[src/rtl/axis_frame_packer.sv]
// rtl/axis_frame_packer.sv - packs RATIO narrow R-channel beats into one AXI-Stream pixel group
// Optional burst-end check enabled by defining AXIS_FRAME_PACKER_RLAST_CHECK_EN.
module axis_frame_packer #(
    parameter int IN_DATA_W     = 64,
    parameter int OUT_DATA_W    = 256,
    parameter int AXIS_TID_W    = 2,
    parameter int AXIS_TDEST_W  = 1,
    parameter int TDEST_VAL     = 1,
    parameter int FRAME_GRP_NUM = 4800
) (
    input  logic                      clk,
    input  logic                      rst_n,
    input  logic [IN_DATA_W-1:0]      s_rdata_i,
    input  logic                      s_rlast_i,
    input  logic                      s_rvalid_i,
    output logic                      s_rready_o,
    output logic [AXIS_TID_W-1:0]     m_tid_o,
    output logic [AXIS_TDEST_W-1:0]   m_tdest_o,
    output logic [OUT_DATA_W-1:0]     m_tdata_o,
    output logic [OUT_DATA_W/8-1:0]   m_tkeep_o,
    output logic [OUT_DATA_W/8-1:0]   m_tstrb_o,
    output logic                      m_tlast_o,
    output logic                      m_tvalid_o,
    input  logic                      m_tready_i,
    output logic                      frame_done_o,
    output logic                      err_o
);

    localparam int RATIO = OUT_DATA_W / IN_DATA_W;
    localparam int BCW   = $clog2(RATIO);
    localparam int GCW   = $clog2(FRAME_GRP_NUM + 1);

    logic [BCW-1:0]          beat_cnt_q, beat_cnt_d;
    logic [GCW-1:0]          grp_cnt_q, grp_cnt_d;
    logic [AXIS_TID_W-1:0]   frame_tid_q, frame_tid_d;
    logic [OUT_DATA_W-1:0]   pack_q, pack_d;
    logic [OUT_DATA_W-1:0]   m_tdata_q, m_tdata_d;
    logic [AXIS_TID_W-1:0]   m_tid_q, m_tid_d;
    logic                    m_tlast_q, m_tlast_d;
    logic                    m_tvalid_q, m_tvalid_d;
    logic                    frame_done_q, frame_done_d;

    logic beat_acc;
    logic beat_last;
    logic grp_done;
    logic grp_last;
    logic out_hs;

    assign beat_last  = (beat_cnt_q == BCW'(RATIO - 1));
    assign s_rready_o = ~beat_last | ~m_tvalid_q | m_tready_i;
    assign beat_acc   = s_rvalid_i & s_rready_o;
    assign grp_done   = beat_acc & beat_last;
    assign grp_last   = (grp_cnt_q == GCW'(FRAME_GRP_NUM - 1));
    assign out_hs     = m_tvalid_q & m_tready_i;

    // grp_cnt_q/frame_tid_q index the next group to be loaded; since the output
    // register holds a single group, this stays in step with delivered groups.
    always_comb begin
        beat_cnt_d   = beat_cnt_q;
        grp_cnt_d    = grp_cnt_q;
        frame_tid_d  = frame_tid_q;
        pack_d       = pack_q;
        m_tdata_d    = m_tdata_q;
        m_tid_d      = m_tid_q;
        m_tlast_d    = m_tlast_q;
        m_tvalid_d   = m_tvalid_q;
        frame_done_d = out_hs & m_tlast_q;

        if (beat_acc) begin
            pack_d[beat_cnt_q*IN_DATA_W +: IN_DATA_W] = s_rdata_i;
            beat_cnt_d = beat_last ? '0 : beat_cnt_q + 1'b1;
        end

        if (grp_done) begin
            m_tdata_d  = pack_d;
            m_tid_d    = frame_tid_q;
            m_tlast_d  = grp_last;
            m_tvalid_d = 1'b1;
            if (grp_last) begin
                grp_cnt_d   = '0;
                frame_tid_d = frame_tid_q + 1'b1;
            end else begin
                grp_cnt_d = grp_cnt_q + 1'b1;
            end
        end else if (out_hs) begin
            m_tvalid_d = 1'b0;
        end
    end

    always_ff @(posedge clk) begin
        if (!rst_n) begin
            beat_cnt_q   <= '0;
            grp_cnt_q    <= '0;
            frame_tid_q  <= '0;
            pack_q       <= '0;
            m_tdata_q    <= '0;
            m_tid_q      <= '0;
            m_tlast_q    <= 1'b0;
            m_tvalid_q   <= 1'b0;
            frame_done_q <= 1'b0;
        end else begin
            beat_cnt_q   <= beat_cnt_d;
            grp_cnt_q    <= grp_cnt_d;
            frame_tid_q  <= frame_tid_d;
            pack_q       <= pack_d;
            m_tdata_q    <= m_tdata_d;
            m_tid_q      <= m_tid_d;
            m_tlast_q    <= m_tlast_d;
            m_tvalid_q   <= m_tvalid_d;
            frame_done_q <= frame_done_d;
        end
    end

`ifdef AXIS_FRAME_PACKER_RLAST_CHECK_EN
    logic err_q, err_d;

    // A burst ending anywhere but on the final beat of a group is a DMA fault.
    always_comb begin
        err_d = err_q | (beat_acc & s_rlast_i & ~beat_last);
    end

    always_ff @(posedge clk) begin
        if (!rst_n) begin
            err_q <= 1'b0;
        end else begin
            err_q <= err_d;
        end
    end

    assign err_o = err_q;
`else
    logic unused_rlast;
    assign unused_rlast = s_rlast_i;
    assign err_o        = 1'b0;
`endif

    assign m_tid_o      = m_tid_q;
    assign m_tdest_o    = AXIS_TDEST_W'(TDEST_VAL);
    assign m_tdata_o    = m_tdata_q;
    assign m_tkeep_o    = '1;
    assign m_tstrb_o    = '1;
    assign m_tlast_o    = m_tlast_q;
    assign m_tvalid_o   = m_tvalid_q;
    assign frame_done_o = frame_done_q;

endmodule
[config.mk]
export PLATFORM = asap7
export DESIGN_NAME = axis_frame_packer
export DESIGN_NICKNAME = d
export VERILOG_FILES = /design/src/rtl/axis_frame_packer.sv
export SDC_FILE = /design/constraint.sdc
export NUM_CORES = 1
export LEC_CHECK = 0
export ABC_AREA = 1
export BUFFER_PORTS_ARGS = -buffer_cell BUFx2_ASAP7_75t_R
export CAP_MARGIN = 10
export CORE_UTILIZATION = 51
export CORNER = BC
export CTS_CLUSTER_DIAMETER = 5
export CTS_CLUSTER_SIZE = 12
export DETAILED_ROUTE_END_ITERATION = 8
export GPL_TIMING_DRIVEN = 0
export PLACE_DENSITY = 0.78
export SYNTH_ARGS = -nofsm -noshare
export SYNTH_HDL_FRONTEND = slang
export SYNTH_SLANG_ARGS = --single-unit
[constraint.sdc]
# times in ps, capacitances in fF
create_clock -name clk -period 170 [get_ports clk]
set_clock_uncertainty 10 [all_clocks]
set_input_delay 34 -clock clk [delete_from_list [all_inputs] [get_ports clk]]
set_output_delay 34 -clock clk [all_outputs]
set_load 1 [all_outputs]
==> impl_summary.txt, run 1 <==
----------------------------------------------------
[Setup path]
  Critical-path top delay cell ... DFFHQNx1
  CP max FO ... 6
  Cell chain of the critical path ... INVx2 -> NAND2x2 -> BUFx6f -> NAND3x2 -> BUFx6f -> BUFx6f -> BUFx12f -> BUFx6f -> AO21x1 -> AOI21x1
  Largest stage delay, worst path ... 39 ps
  Flop2flop setup slack ... -49 ps
  Setup crit start kind ... flip-flop
  Most frequent cell on the critical path ... BUFx6f
  Kind of end point of the critical path ... flip-flop
  Path depth of the worst reg2reg path ... 10
  Beginning of the worst register-to-register path ... m_tvalid_o$_SDFFE_PN0P_
  Endpoint of the lowest-slack register-to-register path ... m_tdata_o[154]$_SDFFE_PN0P_
  Data required time at the worst endpoint ... about 220 ps
  Critical path start-end classification ... flip-flop to flip-flop
  Start point of the critical path ... m_tvalid_o$_SDFFE_PN0P_
  CP arrival ... between 200 and 300 ps

[CTS]
  Clock tree from TritonCTS ... done
  Root buffer cell ... BUFx8
  Buffer depth of the longest clock path ... 3
  Insertion delay of the later-clocked pin in the worst-skew pair ... around 76 ps
  H-tree Lvls ... 2
  Clock slew seen by the registers of the worst setup and hold paths ... 10 ps
  Clock sink count ... 470
  Total clock buffers created by CTS ... between 50 and 60

[Min path]
  Hold path endpoint ... m_tdata_o[205]$_SDFFE_PN0P_
  Startpoint of the tightest hold check path ... s_rdata_i[13]
  Number of cells on the worst hold path ... 5
  Hold crit path type ... primary input to flip-flop

[Place]
  Placer Congestion ... 0.5828
  Setup WS pre-CTS ... -49.11 ps
  Placed wire-length estimate ... 4976 um
  Count of buffers from port buffering ... ~330

[Timing]
  F_max ... about 4600 MHz
  Final period demand of the worst path ... 218.6 ps
  Number of endpoints failing setup at the final stage ... 730
  Worst Hold Slack ... around 4 ps
  Final period utilization ... 128.6%
  Number of pins with negative max-slew slack in the final report ... 0
  Relative slew slack ... between 80% and 90%
  Sum of negative setup slack ... -19587 ps
  Final worst slack ... -48.62 ps
  Fin. Hold Viols ... 0
  Pin slew with the least headroom to its limit ... approximately 57 ps
  Setup repair after global routing missed its margin ... true

[Drt]
  Number of nets with antenna violations after routing ... 0
  DRC Markers ... 0
  First DRT Iteration DRCs ... roughly 240
  Via count of the routed design ... approximately 21000
  Total wirelength of the detailed-routed design ... around 7400 um
  DR vias/cell ... approximately 7
  Mean routed wirelength per cell ... 2.438 um
  Router iterations before antenna repair ... 4

[Synthesis]
  Number of instances in the synthesized netlist ... approximately 2100
  Post-Synthesis Mean Instance Area ... between 0.1 and 0.15 um2
  Synth unique cells ... 27
  Cell area after technology mapping ... approximately 280 um2
  Post-synthesis register bit count ... 470
  Sequential fraction of the synthesis area ... about half
  Warnings, synthesis ... 1

[Finish]
  Final layout net count ... approximately 2900
  Utilization after layout ... between 60% and 70%
  Fillers ... 2425
  Ratio of cells with drive above 1 in the final layout ... 39.37%
  Final antenna diode count ... 0
  Area Growth Syn to Fin ... 32.99%

[GRT]
  M2 global-route usage ... between 20% and 30%
  M4 usage ... under 10%
  M3 track demand over resource ... a little over a quarter
  GR Util All Layers ... 13.09%
  GRT busiest layer ... M2
  Largest net degree at the start of global routing ... 13
  Vias in the first global route ... between 15000 and 20000
  First-pass GRT wire length ... approximately 11000 um
  Global route total overflow ... 0

[Run]
  Max-Cap Viols ... 0

[Floorplan]
  Die width ... about 26 um
  Effective utilization at floorplan ... about half
  Die span in y ... 25.56 um
  Top-level port count ... 397
  Floorplan die area ... approximately 650 um2
  Core Area ... 545.4 um2
  Placement Rows ... 86

[Power and ir drop]
  P per Cell Area ... about 28000 nW/um2
  Reported leakage power ... about 280 nW
  VDD IR-drop max ... 0.009354 V

[Status]
  Failing checks ... setup timing
  Result of the run ... finished, violations left

----------------------------------------------------
[cell usage after synthesis]
cell type,count,share of area [%]
AND2x2,66,2.0
AND3x1,73,2.3
AND4x1,1,0.036
AO21x1,263,8.1
AOI211x1,65,4.0
AOI21x1,137,5.6
BUFx2,170,4.4
BUFx3,31,0.96
BUFx4f,6,0.25
BUFx6f,15,0.77
DFFHQNx1,470,48
INVx1,276,4.3
INVx2,2,0.041
INVx3,1,0.026
NAND2x1,142,4.4
NAND2x2,2,0.10
NAND3x1,5,0.28
NAND3x2,1,0.10
NOR2x1,272,8.4
NOR2x2,3,0.15
NOR3x1,3,0.17
OA21x2,132,4.8
OAI21x1,5,0.21
OR2x2,1,0.031
TIEHIx1,1,0.015
TIELOx1,1,0.015
XOR2x2,2,0.11
[per-layer routing]
layer	up-vias	wire, um	part of all wire, %
M1	8035	-	-
M2	11377	2646	36
M3	1475	3639	49
M4	285	875	12
M5	0	253	3.4
M6	0	0	0
M7	-	0	0
[registers in the layout (all words and copies together), names as in the netlist]
| signal | flops |
|---|---|
| m_tid_o | 2 |
| beat_cnt_q | 2 |
| m_tdata_o | 256 |
| m_tvalid_o | 1 |
| m_tlast_o | 1 |
| frame_done_o | 1 |
| frame_tid_q | 2 |
| pack_q | 192 |
| grp_cnt_q | 13 |
[logic make-up after synthesis]
kind of cell	count (synthesis)	synth area share, %
simple gates	569	17.98
xor+xnor	2	0.1133
other cells	2	0.03091
buf+inv	501	10.69
flops	470	48.43
compound gates	602	22.76
[how the worst max path moves through the flow]
stage / endpoint / slack [ps] / depth (start not counted)
floorplan: m_tdata_o[10]$_SDFFE_PN0P_ / -10 / 8
global placement: m_tvalid_o$_SDFFE_PN0P_ / -49 / 8
detailed placement: m_tvalid_o$_SDFFE_PN0P_ / -49 / 8
CTS: s_rready_o / -45 / 4
global route: m_tdata_o[232]$_SDFFE_PN0P_ / -54 / 10
finish: m_tdata_o[154]$_SDFFE_PN0P_ / -49 / 10
[cells in the final DEF (no fill, tap or decap), types with 9 or more instances in the layout]
cell,instances
AND2x4,28
BUFx12f,80
BUFx4f,15
BUFx6f,64
AOI211x1,65
AO21x1,252
NAND2x2,9
BUFx12,9
NAND2x1,135
AOI21x1,137
OA21x2,132
AND2x2,38
INVx1,274
NOR2x1,257
NOR2x2,18
BUFx2,616
AO21x2,11
AND3x1,72
DFFHQNx1,469
BUFx16f,48
TIEHIx1,65
BUFx3,36
[critical path, delay by kind of cell (launching register included)]
kind	cells	cell delay [ps]
compound gates	2	27
buf+inv	6	91
flops	1	39
simple gates	2	25
[what timing repair did]
item,4_1_cts,5_1_grt
pin swaps,30,47
hold buffers,152,0
gates resized for setup,238,115
cloned,33,10
hold endpoints to repair,453,0
setup buffers,32,32
setup endpoints to repair,727,730
[area by class of cell]
| class | instances | area, um2 | area share (%) |
|---|---|---|---|
| Sequential cell | 470 | 137.1 | 36.42 |
| Timing Repair Buffer | 581 | 51.38 | 13.65 |
| Clock inverter | 7 | 1.094 | 0.2906 |
| Tap cell | 172 | 5.016 | 1.333 |
| Tie cell | 66 | 2.887 | 0.7671 |
| Buffer | 218 | 27.60 | 7.333 |
| Clock buffer | 76 | 20.06 | 5.331 |
| Inverter | 279 | 12.32 | 3.274 |
| Multi-Input combinational cell | 1173 | 118.9 | 31.60 |
[stage by stage]
| stage | power (W) | instances | instance area, um2 |
|---|---|---|---|
| 4_1_cts | 0.01058 | 3010 | 368.2 |
| 3_3_place_gp | 0.005385 | 2710 | 317.2 |
| 3_5_place_dp | 0.005393 | 2710 | 317.2 |
| 2_1_floorplan | 0.005187 | 2210 | 288.3 |
| 6_report | 0.01064 | 3042 | 376.4 |
| 5_1_grt | 0.01082 | 3042 | 376.4 |
[where the power goes]
part           internal [W]  total (W)  switching (W)
Combinational      0.000517    0.00111       0.000595
Sequential          0.00437    0.00441      0.0000415
Clock               0.00331    0.00512        0.00181
(Power assumes the default switching activity.)
==> run 2: changes to the inputs <==
--- a/config.mk
+++ b/config.mk
@@ -8,6 +8,7 @@
 export ABC_AREA = 1
 export BUFFER_PORTS_ARGS = -buffer_cell BUFx2_ASAP7_75t_R
 export CAP_MARGIN = 10
+export CORE_ASPECT_RATIO = 0.7
 export CORE_UTILIZATION = 51
 export CORNER = BC
 export CTS_CLUSTER_DIAMETER = 5
==> impl_summary.txt, run 2 (same netlist as run 1, synthesis figures left out) <==
----------------------------------------------------
[CTS]
  Clock slew seen by the registers of the worst setup and hold paths ... 9 ps (about the same)
  Clock sink count ... 470 (unchanged)
  Insertion delay of the later-clocked pin in the worst-skew pair ... 73 ps (-3 ps)
  Root buffer cell ... BUFx8
  Buffer depth of the longest clock path ... 3 (unchanged)
  H-tree Lvls ... 2 (unchanged)
  Clock tree from TritonCTS ... done
  Total clock buffers created by CTS ... 49 (-5.8%)

[Setup path]
  Cell chain of the critical path ... INVx2 -> NAND2x2 -> BUFx6f -> NAND3x2 -> BUFx3 -> AND2x4 -> BUFx12f -> BUFx12f -> AO21x1
  Critical path start-end classification ... flip-flop to flip-flop
  CP arrival ... 268 ps (about the same)
  Data required time at the worst endpoint ... 220 ps (about the same)
  Kind of end point of the critical path ... flip-flop
  Largest stage delay, worst path ... 37 ps (-2 ps)
  Most frequent cell on the critical path ... BUFx12f
  Path depth of the worst reg2reg path ... 9 (-1)
  Setup crit start kind ... flip-flop
  CP max FO ... 10 (+4)
  Critical-path top delay cell ... DFFHQNx1

[Floorplan]
  Core Area ... 545.9 um2 (about the same)
  Floorplan die area ... 654.6 um2 (+0.23%)
  Effective utilization at floorplan ... 51.84% (about the same)
  Placement Rows ... 72 (-16%)
  Die span in y ... 21.71 um (-15%)
  Top-level port count ... 397 (unchanged)
  Die width ... 30.16 um (+18%)

[Timing]
  Worst Hold Slack ... 4.684 ps (+0.7503 ps)
  Relative slew slack ... 80.84% (-1.4 points)
  Final period utilization ... 128.7% (about the same)
  Number of pins with negative max-slew slack in the final report ... 0 (unchanged)
  Setup repair after global routing missed its margin ... true
  Pin slew with the least headroom to its limit ... 61.32 ps (+4.353 ps)
  Number of endpoints failing setup at the final stage ... 731 (+0.14%)
  F_max ... 4571 MHz (about the same)
  Final period demand of the worst path ... 218.8 ps (+0.1372 ps)
  Final worst slack ... -48.75 ps (-0.1372 ps)
  Fin. Hold Viols ... 0 (unchanged)

[Drt]
  Router iterations before antenna repair ... 4 (unchanged)
  DR vias/cell ... 7.237 (+4.0%)
  First DRT Iteration DRCs ... 255 (+4.9%)
  DRC Markers ... 0 (unchanged)
  Total wirelength of the detailed-routed design ... 8318 um (+12%)
  Via count of the routed design ... 22580 (+6.7%)
  Mean routed wirelength per cell ... 2.666 um (+9.4%)
  Number of nets with antenna violations after routing ... 0 (unchanged)

[GRT]
  Largest net degree at the start of global routing ... 13 (unchanged)
  First-pass GRT wire length ... 12040 um (+12%)
  Vias in the first global route ... 20950 (+5.7%)
  GR Util All Layers ... 14.66% (+1.6 points)
  Global route total overflow ... 0 (unchanged)

[Place]
  Count of buffers from port buffering ... 328 (unchanged)
  Placed wire-length estimate ... 5046 um (+1.4%)
  Placer Congestion ... 0.5701 (-2.2%)

[Status]
  Result of the run ... finished, violations left
  Failing checks ... setup timing

[Finish]
  Area Growth Syn to Fin ... 40.60%
  Ratio of cells with drive above 1 in the final layout ... 45.36% (+6.0 points)
  Final antenna diode count ... 0 (unchanged)
  Final layout net count ... 2988 (+2.7%)
  Most frequent standard cell in the layout excluding fill and tap cells ... DFFHQNx1
  Number of flip-flops under the largest register name ... 256 (unchanged)
  Utilization after layout ... 72.89% (+3.9 points)
  Most frequent cells in the layout ... DFFHQNx1, BUFx2, BUFx3

[Run]
  Max-Cap Viols ... 0 (unchanged)

[Min path]
  Number of cells on the worst hold path ... 5 (unchanged)
  Hold crit path type ... primary input to flip-flop

[Power and ir drop]
  VDD IR-drop max ... 0.01231 V (+32%)
  Post-route total power ... 0.01038 W (-2.4%)
  P per Cell Area ... 26100 nW/um2 (-7.7%)
  Reported leakage power ... 306.1 nW (+11%)

----------------------------------------------------
[run 2: cell types whose count changed in the layout (fill, tap and decap cells not counted), sizes merged]
cell     before  now
CKINVDC       2    0
BUF         875  946
[run 2: final timing paths]
path                               startpoint                           to  slack (ps)
setup / recovery      m_tvalid_o$_SDFFE_PN0P_  m_tdata_o[228]$_SDFFE_PN0P_         -49
hold / removal                   s_rdata_i[5]  m_tdata_o[197]$_SDFFE_PN0P_           5
setup reg to reg      m_tvalid_o$_SDFFE_PN0P_  m_tdata_o[228]$_SDFFE_PN0P_         -49
hold reg to reg   frame_tid_q[1]$_SDFFE_PN0P_      m_tid_o[1]$_SDFFE_PN0P_          29
[run 2: area by class of cell]
| class | instances | area (um2) |
|---|---|---|
| Clock buffer | 67 | 17.82 |
| Timing Repair inverter | 1 | 0.1458 |
| Clock inverter | 4 | 0.3353 |
| Sequential cell | 470 | 137.1 |
| Fill cell | 2176 | 148.0 |
| Tie cell | 66 | 2.887 |
| Timing Repair Buffer | 662 | 66.60 |
| Inverter | 279 | 12.38 |
| Tap cell | 181 | 5.278 |
| Multi-Input combinational cell | 1173 | 124.7 |
| Buffer | 217 | 30.69 |
[run 2: critical path: cells and delay by family (launching register included)]
| kind | cells | cell delay [ps] |
|---|---|---|
| compound gates | 1 | 15 |
| buf+inv | 5 | 79 |
| flops | 1 | 37 |
| simple gates | 3 | 49 |
[run 2: metrics by stage]
stage | TNS (ps) | cells | instance area (um2) | worst slack [ps]
floorplan | -2866 | 2210 | 288.3 | -9.921
global placement | -15203 | 2719 | 317.5 | -50.46
detailed placement | -16054 | 2719 | 317.5 | -52.47
CTS | -17597 | 3103 | 389.5 | -42.70
global route | -22190 | 3120 | 397.9 | -54.08
finish | -18366 | 3120 | 397.9 | -48.75
[run 2: layer usage]
layer,vias to the layer above,global-route usage [%],routed length [um]
M6,0,0,0
M2,12157,34.52,2907
M4,389,4.687,1157
M7,-,0,0
M1,8182,-,-
M5,2,3.761,329
M3,1850,28.78,3924
[run 2: power by group]
part / total [W] / switching, W / internal [W]
clock: 0.00466 / 0.00174 / 0.00292
combinational: 0.00132 / 0.000684 / 0.000631
sequential: 0.00441 / 0.0000418 / 0.00437
[run 2: timing repair]
| action | 4_1_cts | 5_1_grt |
|---|---|---|
| setup buffers | 102 | 19 |
| hold buffers | 160 | 0 |
| pin swaps | 33 | 58 |
| gates cloned | 52 | 11 |
| setup endpoints to repair | 729 | 730 |
| hold endpoints to repair | 452 | 0 |
| resized for setup | 699 | 159 |
==> run 3: changes to the inputs <==
--- a/config.mk
+++ b/config.mk
@@ -5,17 +5,17 @@
 export SDC_FILE = /design/constraint.sdc
 export NUM_CORES = 1
 export LEC_CHECK = 0
-export ABC_AREA = 1
+export ABC_AREA = 0
 export BUFFER_PORTS_ARGS = -buffer_cell BUFx2_ASAP7_75t_R
 export CAP_MARGIN = 10
 export CORE_ASPECT_RATIO = 0.7
-export CORE_UTILIZATION = 51
+export CORE_UTILIZATION = 50
 export CORNER = BC
 export CTS_CLUSTER_DIAMETER = 5
 export CTS_CLUSTER_SIZE = 12
 export DETAILED_ROUTE_END_ITERATION = 8
 export GPL_TIMING_DRIVEN = 0
-export PLACE_DENSITY = 0.78
+export PLACE_DENSITY = 0.77
 export SYNTH_ARGS = -nofsm -noshare
 export SYNTH_HDL_FRONTEND = slang
 export SYNTH_SLANG_ARGS = --single-unit
==> impl_summary.txt, run 3 <==
----------------------------------------------------
[Finish]
  Most frequent cells in the layout ... BUFx2, DFFHQNx1, INVx1
  Area Growth Syn to Fin ... 36.41%
  Final layout net count ... 2839 (-5.0%)
  Most frequent standard cell in the layout excluding fill and tap cells ... BUFx2
  Number of flip-flops under the largest register name ... 256 (unchanged)
  Ratio of cells with drive above 1 in the final layout ... 54.91% (+9.6 points)
  Fillers ... 2353 (+8.1%)
  Final antenna diode count ... 0 (unchanged)
  Utilization after layout ... 69.49% (-3.4 points)
  Post-Layout Cell Count ... 2970 (-4.8%)

[Power and ir drop]
  Relative contribution of the clock network to total power ... 45.6% (+0.7 points)
  Combinational share of power ... 10.6% (-2.1 points)
  Total internal power ... 0.007862 W (-0.76%)
  Net switching power ... 0.002315 W (-6.0%)
  Reported leakage power ... 290.9 nW (-5.0%)
  VDD IR-drop max ... 0.01320 V (+7.3%)
  Net switching fraction of the power ... 22.74% (-0.96 points)
  P per Cell Area ... 27470 nW/um2 (+5.3%)
  Relative contribution of sequential cells to total power ... 43.8% (+1.3 points)

[Setup path]
  Setup crit start kind ... flip-flop
  Data required time at the worst endpoint ... 220 ps (about the same)
  CP max FO ... 7 (-3)
  CP arrival ... 275 ps (+7 ps)
  Kind of end point of the critical path ... flip-flop
  Critical path start-end classification ... flip-flop to flip-flop

[Timing]
  Worst Hold Slack ... 2.621 ps (-2.063 ps)
  Pin slew with the least headroom to its limit ... 54.00 ps (-7.324 ps)
  Fin. Hold Viols ... 0 (unchanged)
  Setup repair after global routing missed its margin ... true
  Final period demand of the worst path ... 225.1 ps (+6.315 ps)
  Relative slew slack ... 83.12% (+2.3 points)
  Sum of negative setup slack ... -20367 ps (-2001 ps)
  Final period utilization ... 132.4% (+3.7 points)
  Number of pins with negative max-slew slack in the final report ... 0 (unchanged)
  F_max ... 4443 MHz (-2.8%)
  Final worst slack ... -55.07 ps (-6.315 ps)
  Number of endpoints failing setup at the final stage ... 730 (-0.14%)

[CTS]
  Root buffer cell ... BUFx8
  Total clock buffers created by CTS ... 49 (unchanged)
  H-tree Lvls ... 2 (unchanged)
  Insertion delay of the later-clocked pin in the worst-skew pair ... 74 ps (about the same)
  Clock slew seen by the registers of the worst setup and hold paths ... 10 ps (about the same)
  Buffer depth of the longest clock path ... 3 (unchanged)
  Clock tree from TritonCTS ... done
  Clock sink count ... 470 (unchanged)

[GRT]
  Largest net degree at the start of global routing ... 13 (unchanged)
  GR Util All Layers ... 13.08% (-1.6 points)
  Global route total overflow ... 0 (unchanged)
  First-pass GRT wire length ... 10580 um (-12%)
  Vias in the first global route ... 19102 (-8.8%)

[Synthesis]
  Post-synthesis register bit count ... 470 (unchanged)
  Dominant cells by area after synthesis ... DFFHQNx1, OA211x2, AND2x2
  Warnings, synthesis ... 1 (unchanged)
  Sequential fraction of the synthesis area ... 50.46% (+2.0 points)
  Library cell with the largest summed area after synthesis ... DFFHQNx1
  Async S/R FF share, synth ... 0% (unchanged)
  Post-Synthesis Mean Instance Area ... 0.1318 um2 (about the same)
  Top cells by instance count after synthesis ... DFFHQNx1, INVx1, AND2x2
  Cell area after technology mapping ... 271.6 um2 (-4.0%)
  Synth unique cells ... 30 (+11%)
  Number of instances in the synthesized netlist ... 2060 (-4.0%)
  Area fraction of the dominant cell type after synthesis ... 50.46% (+2.0 points)
  Cell with the most instances after synthesis ... DFFHQNx1
  Commonest register cell after synthesis ... DFFHQNx1

[Place]
  Count of buffers from port buffering ... 328 (unchanged)
  Cell count after placement ... 2630 (-3.3%)
  Placed wire-length estimate ... 4844 um (-4.0%)
  Placer Congestion ... 0.5809 (+1.9%)
  Setup WS pre-CTS ... -67.06 ps (-14.59 ps)

[Floorplan]
  Floorplan die area ... 641.9 um2 (-1.9%)
  Effective utilization at floorplan ... 50.94% (-0.90 points)
  Placement Rows ... 71 (-1.4%)
  Core Area ... 533.1 um2 (-2.3%)
  Die span in y ... 21.50 um (-0.97%)
  Die width ... 29.86 um (-0.99%)
  Top-level port count ... 397 (unchanged)

[Drt]
  WL M4 ... 893 um (-23%)
  Number of nets with antenna violations after routing ... 0 (unchanged)
  DR vias/cell ... 7.032 (-2.8%)
  M2 WL ... 2796 um (-3.8%)
  Mean routed wirelength per cell ... 2.482 um (-6.9%)
  Router iterations before antenna repair ... 6 (+2)
  Via count of the routed design ... 20885 (-7.5%)
  Total wirelength of the detailed-routed design ... 7373 um (-11%)
  First DRT Iteration DRCs ... 340 (+33%)
  Amount of wire on M3 after detailed routing ... 3361 um (-14%)
  DRC Markers ... 0 (unchanged)

[Min path]
  Hold crit path type ... primary input to flip-flop

[Status]
  Failing checks ... setup timing
  Result of the run ... finished, violations left

[Run]
  Max-Cap Viols ... 0 (unchanged)

----------------------------------------------------
==> run 3: path summary, 6_finish.rpt <==
check	startpoint	end	slack, ps	cells past startpoint
worst min-delay path	s_rdata_i[4]	m_tdata_o[196]$_SDFFE_PN0P_	3	5
worst max-delay path	beat_cnt_q[0]$_SDFFE_PN0P_	grp_cnt_q[0]$_SDFFE_PN0P_	-55	7
worst max register to register	beat_cnt_q[0]$_SDFFE_PN0P_	grp_cnt_q[0]$_SDFFE_PN0P_	-55	7
worst min register to register	m_tdata_o[78]$_SDFFE_PN0P_	m_tdata_o[78]$_SDFFE_PN0P_	36	2
==> run 3: power by group through the flow <==
stage               sequential [W]  clock [W]  combinational [W]
floorplan                  0.00456          0           0.000593
global placement           0.00456          0           0.000784
detailed placement         0.00456          0           0.000791
CTS                        0.00446    0.00465           0.000983
global route               0.00446    0.00479            0.00111
finish                     0.00446    0.00464            0.00107
==> run 3: critical path: stages, from the launching register on <==
cell	delay (ps)
DFFHQNx2	49
OR4x2	38
AND4x2	21
BUFx12f	17
BUFx3	19
BUFx12f	15
XNOR2x2	21
AND2x2	14
==> run 3: kinds of logic after synthesis <==
family | Yosys count | share of synthesized area [%]
compound gates | 465 | 18.55
flops | 470 | 50.46
simple gates | 630 | 20.42
xor+xnor | 3 | 0.1772
other cells | 2 | 0.03221
buf+inv | 490 | 10.37
==> run 3: through the flow <==
stage	total power, W	cell area [um2]
2_1_floorplan	0.005150	274.9
3_3_place_gp	0.005346	304.0
3_5_place_dp	0.005354	304.0
4_1_cts	0.01009	359.4
5_1_grt	0.01036	370.5
6_report	0.01018	370.5
==> run 3: repair_timing <==
item / CTS / global route
setup buffers: 16 / 24
gates resized for setup: 406 / 186
gates cloned: 27 / 17
hold endpoints to repair: 452 / 3
endpoints found under the setup margin: 730 / 730
hold buffers: 192 / 3
pin swaps: 108 / 42
==> run 3: layout make-up <==
type	count	area, um2	share of cell area [%]
flip-flops and latches	470	137.1	37.00
inverters	274	12.03	3.247
multi-input cells	1099	115.2	31.09
repair buffers	602	53.46	14.43
tie cells	66	2.887	0.7792
clock buffers	67	17.63	4.758
well taps	178	5.190	1.401
plain buffers	208	26.01	7.021
clock inverters	6	1.035	0.2794
==> run 3: layer usage <==
metal  share of wire [%]  vias to the layer above  global-route usage (%)
M7                     0                        -                       0
M6                     0                        0                       0
M5                   4.4                        0                   3.412
M4                    12                      370                   3.296
M3                    46                     1576                   25.69
M2                    38                    11107                   31.51
M1                     -                     7832                       -
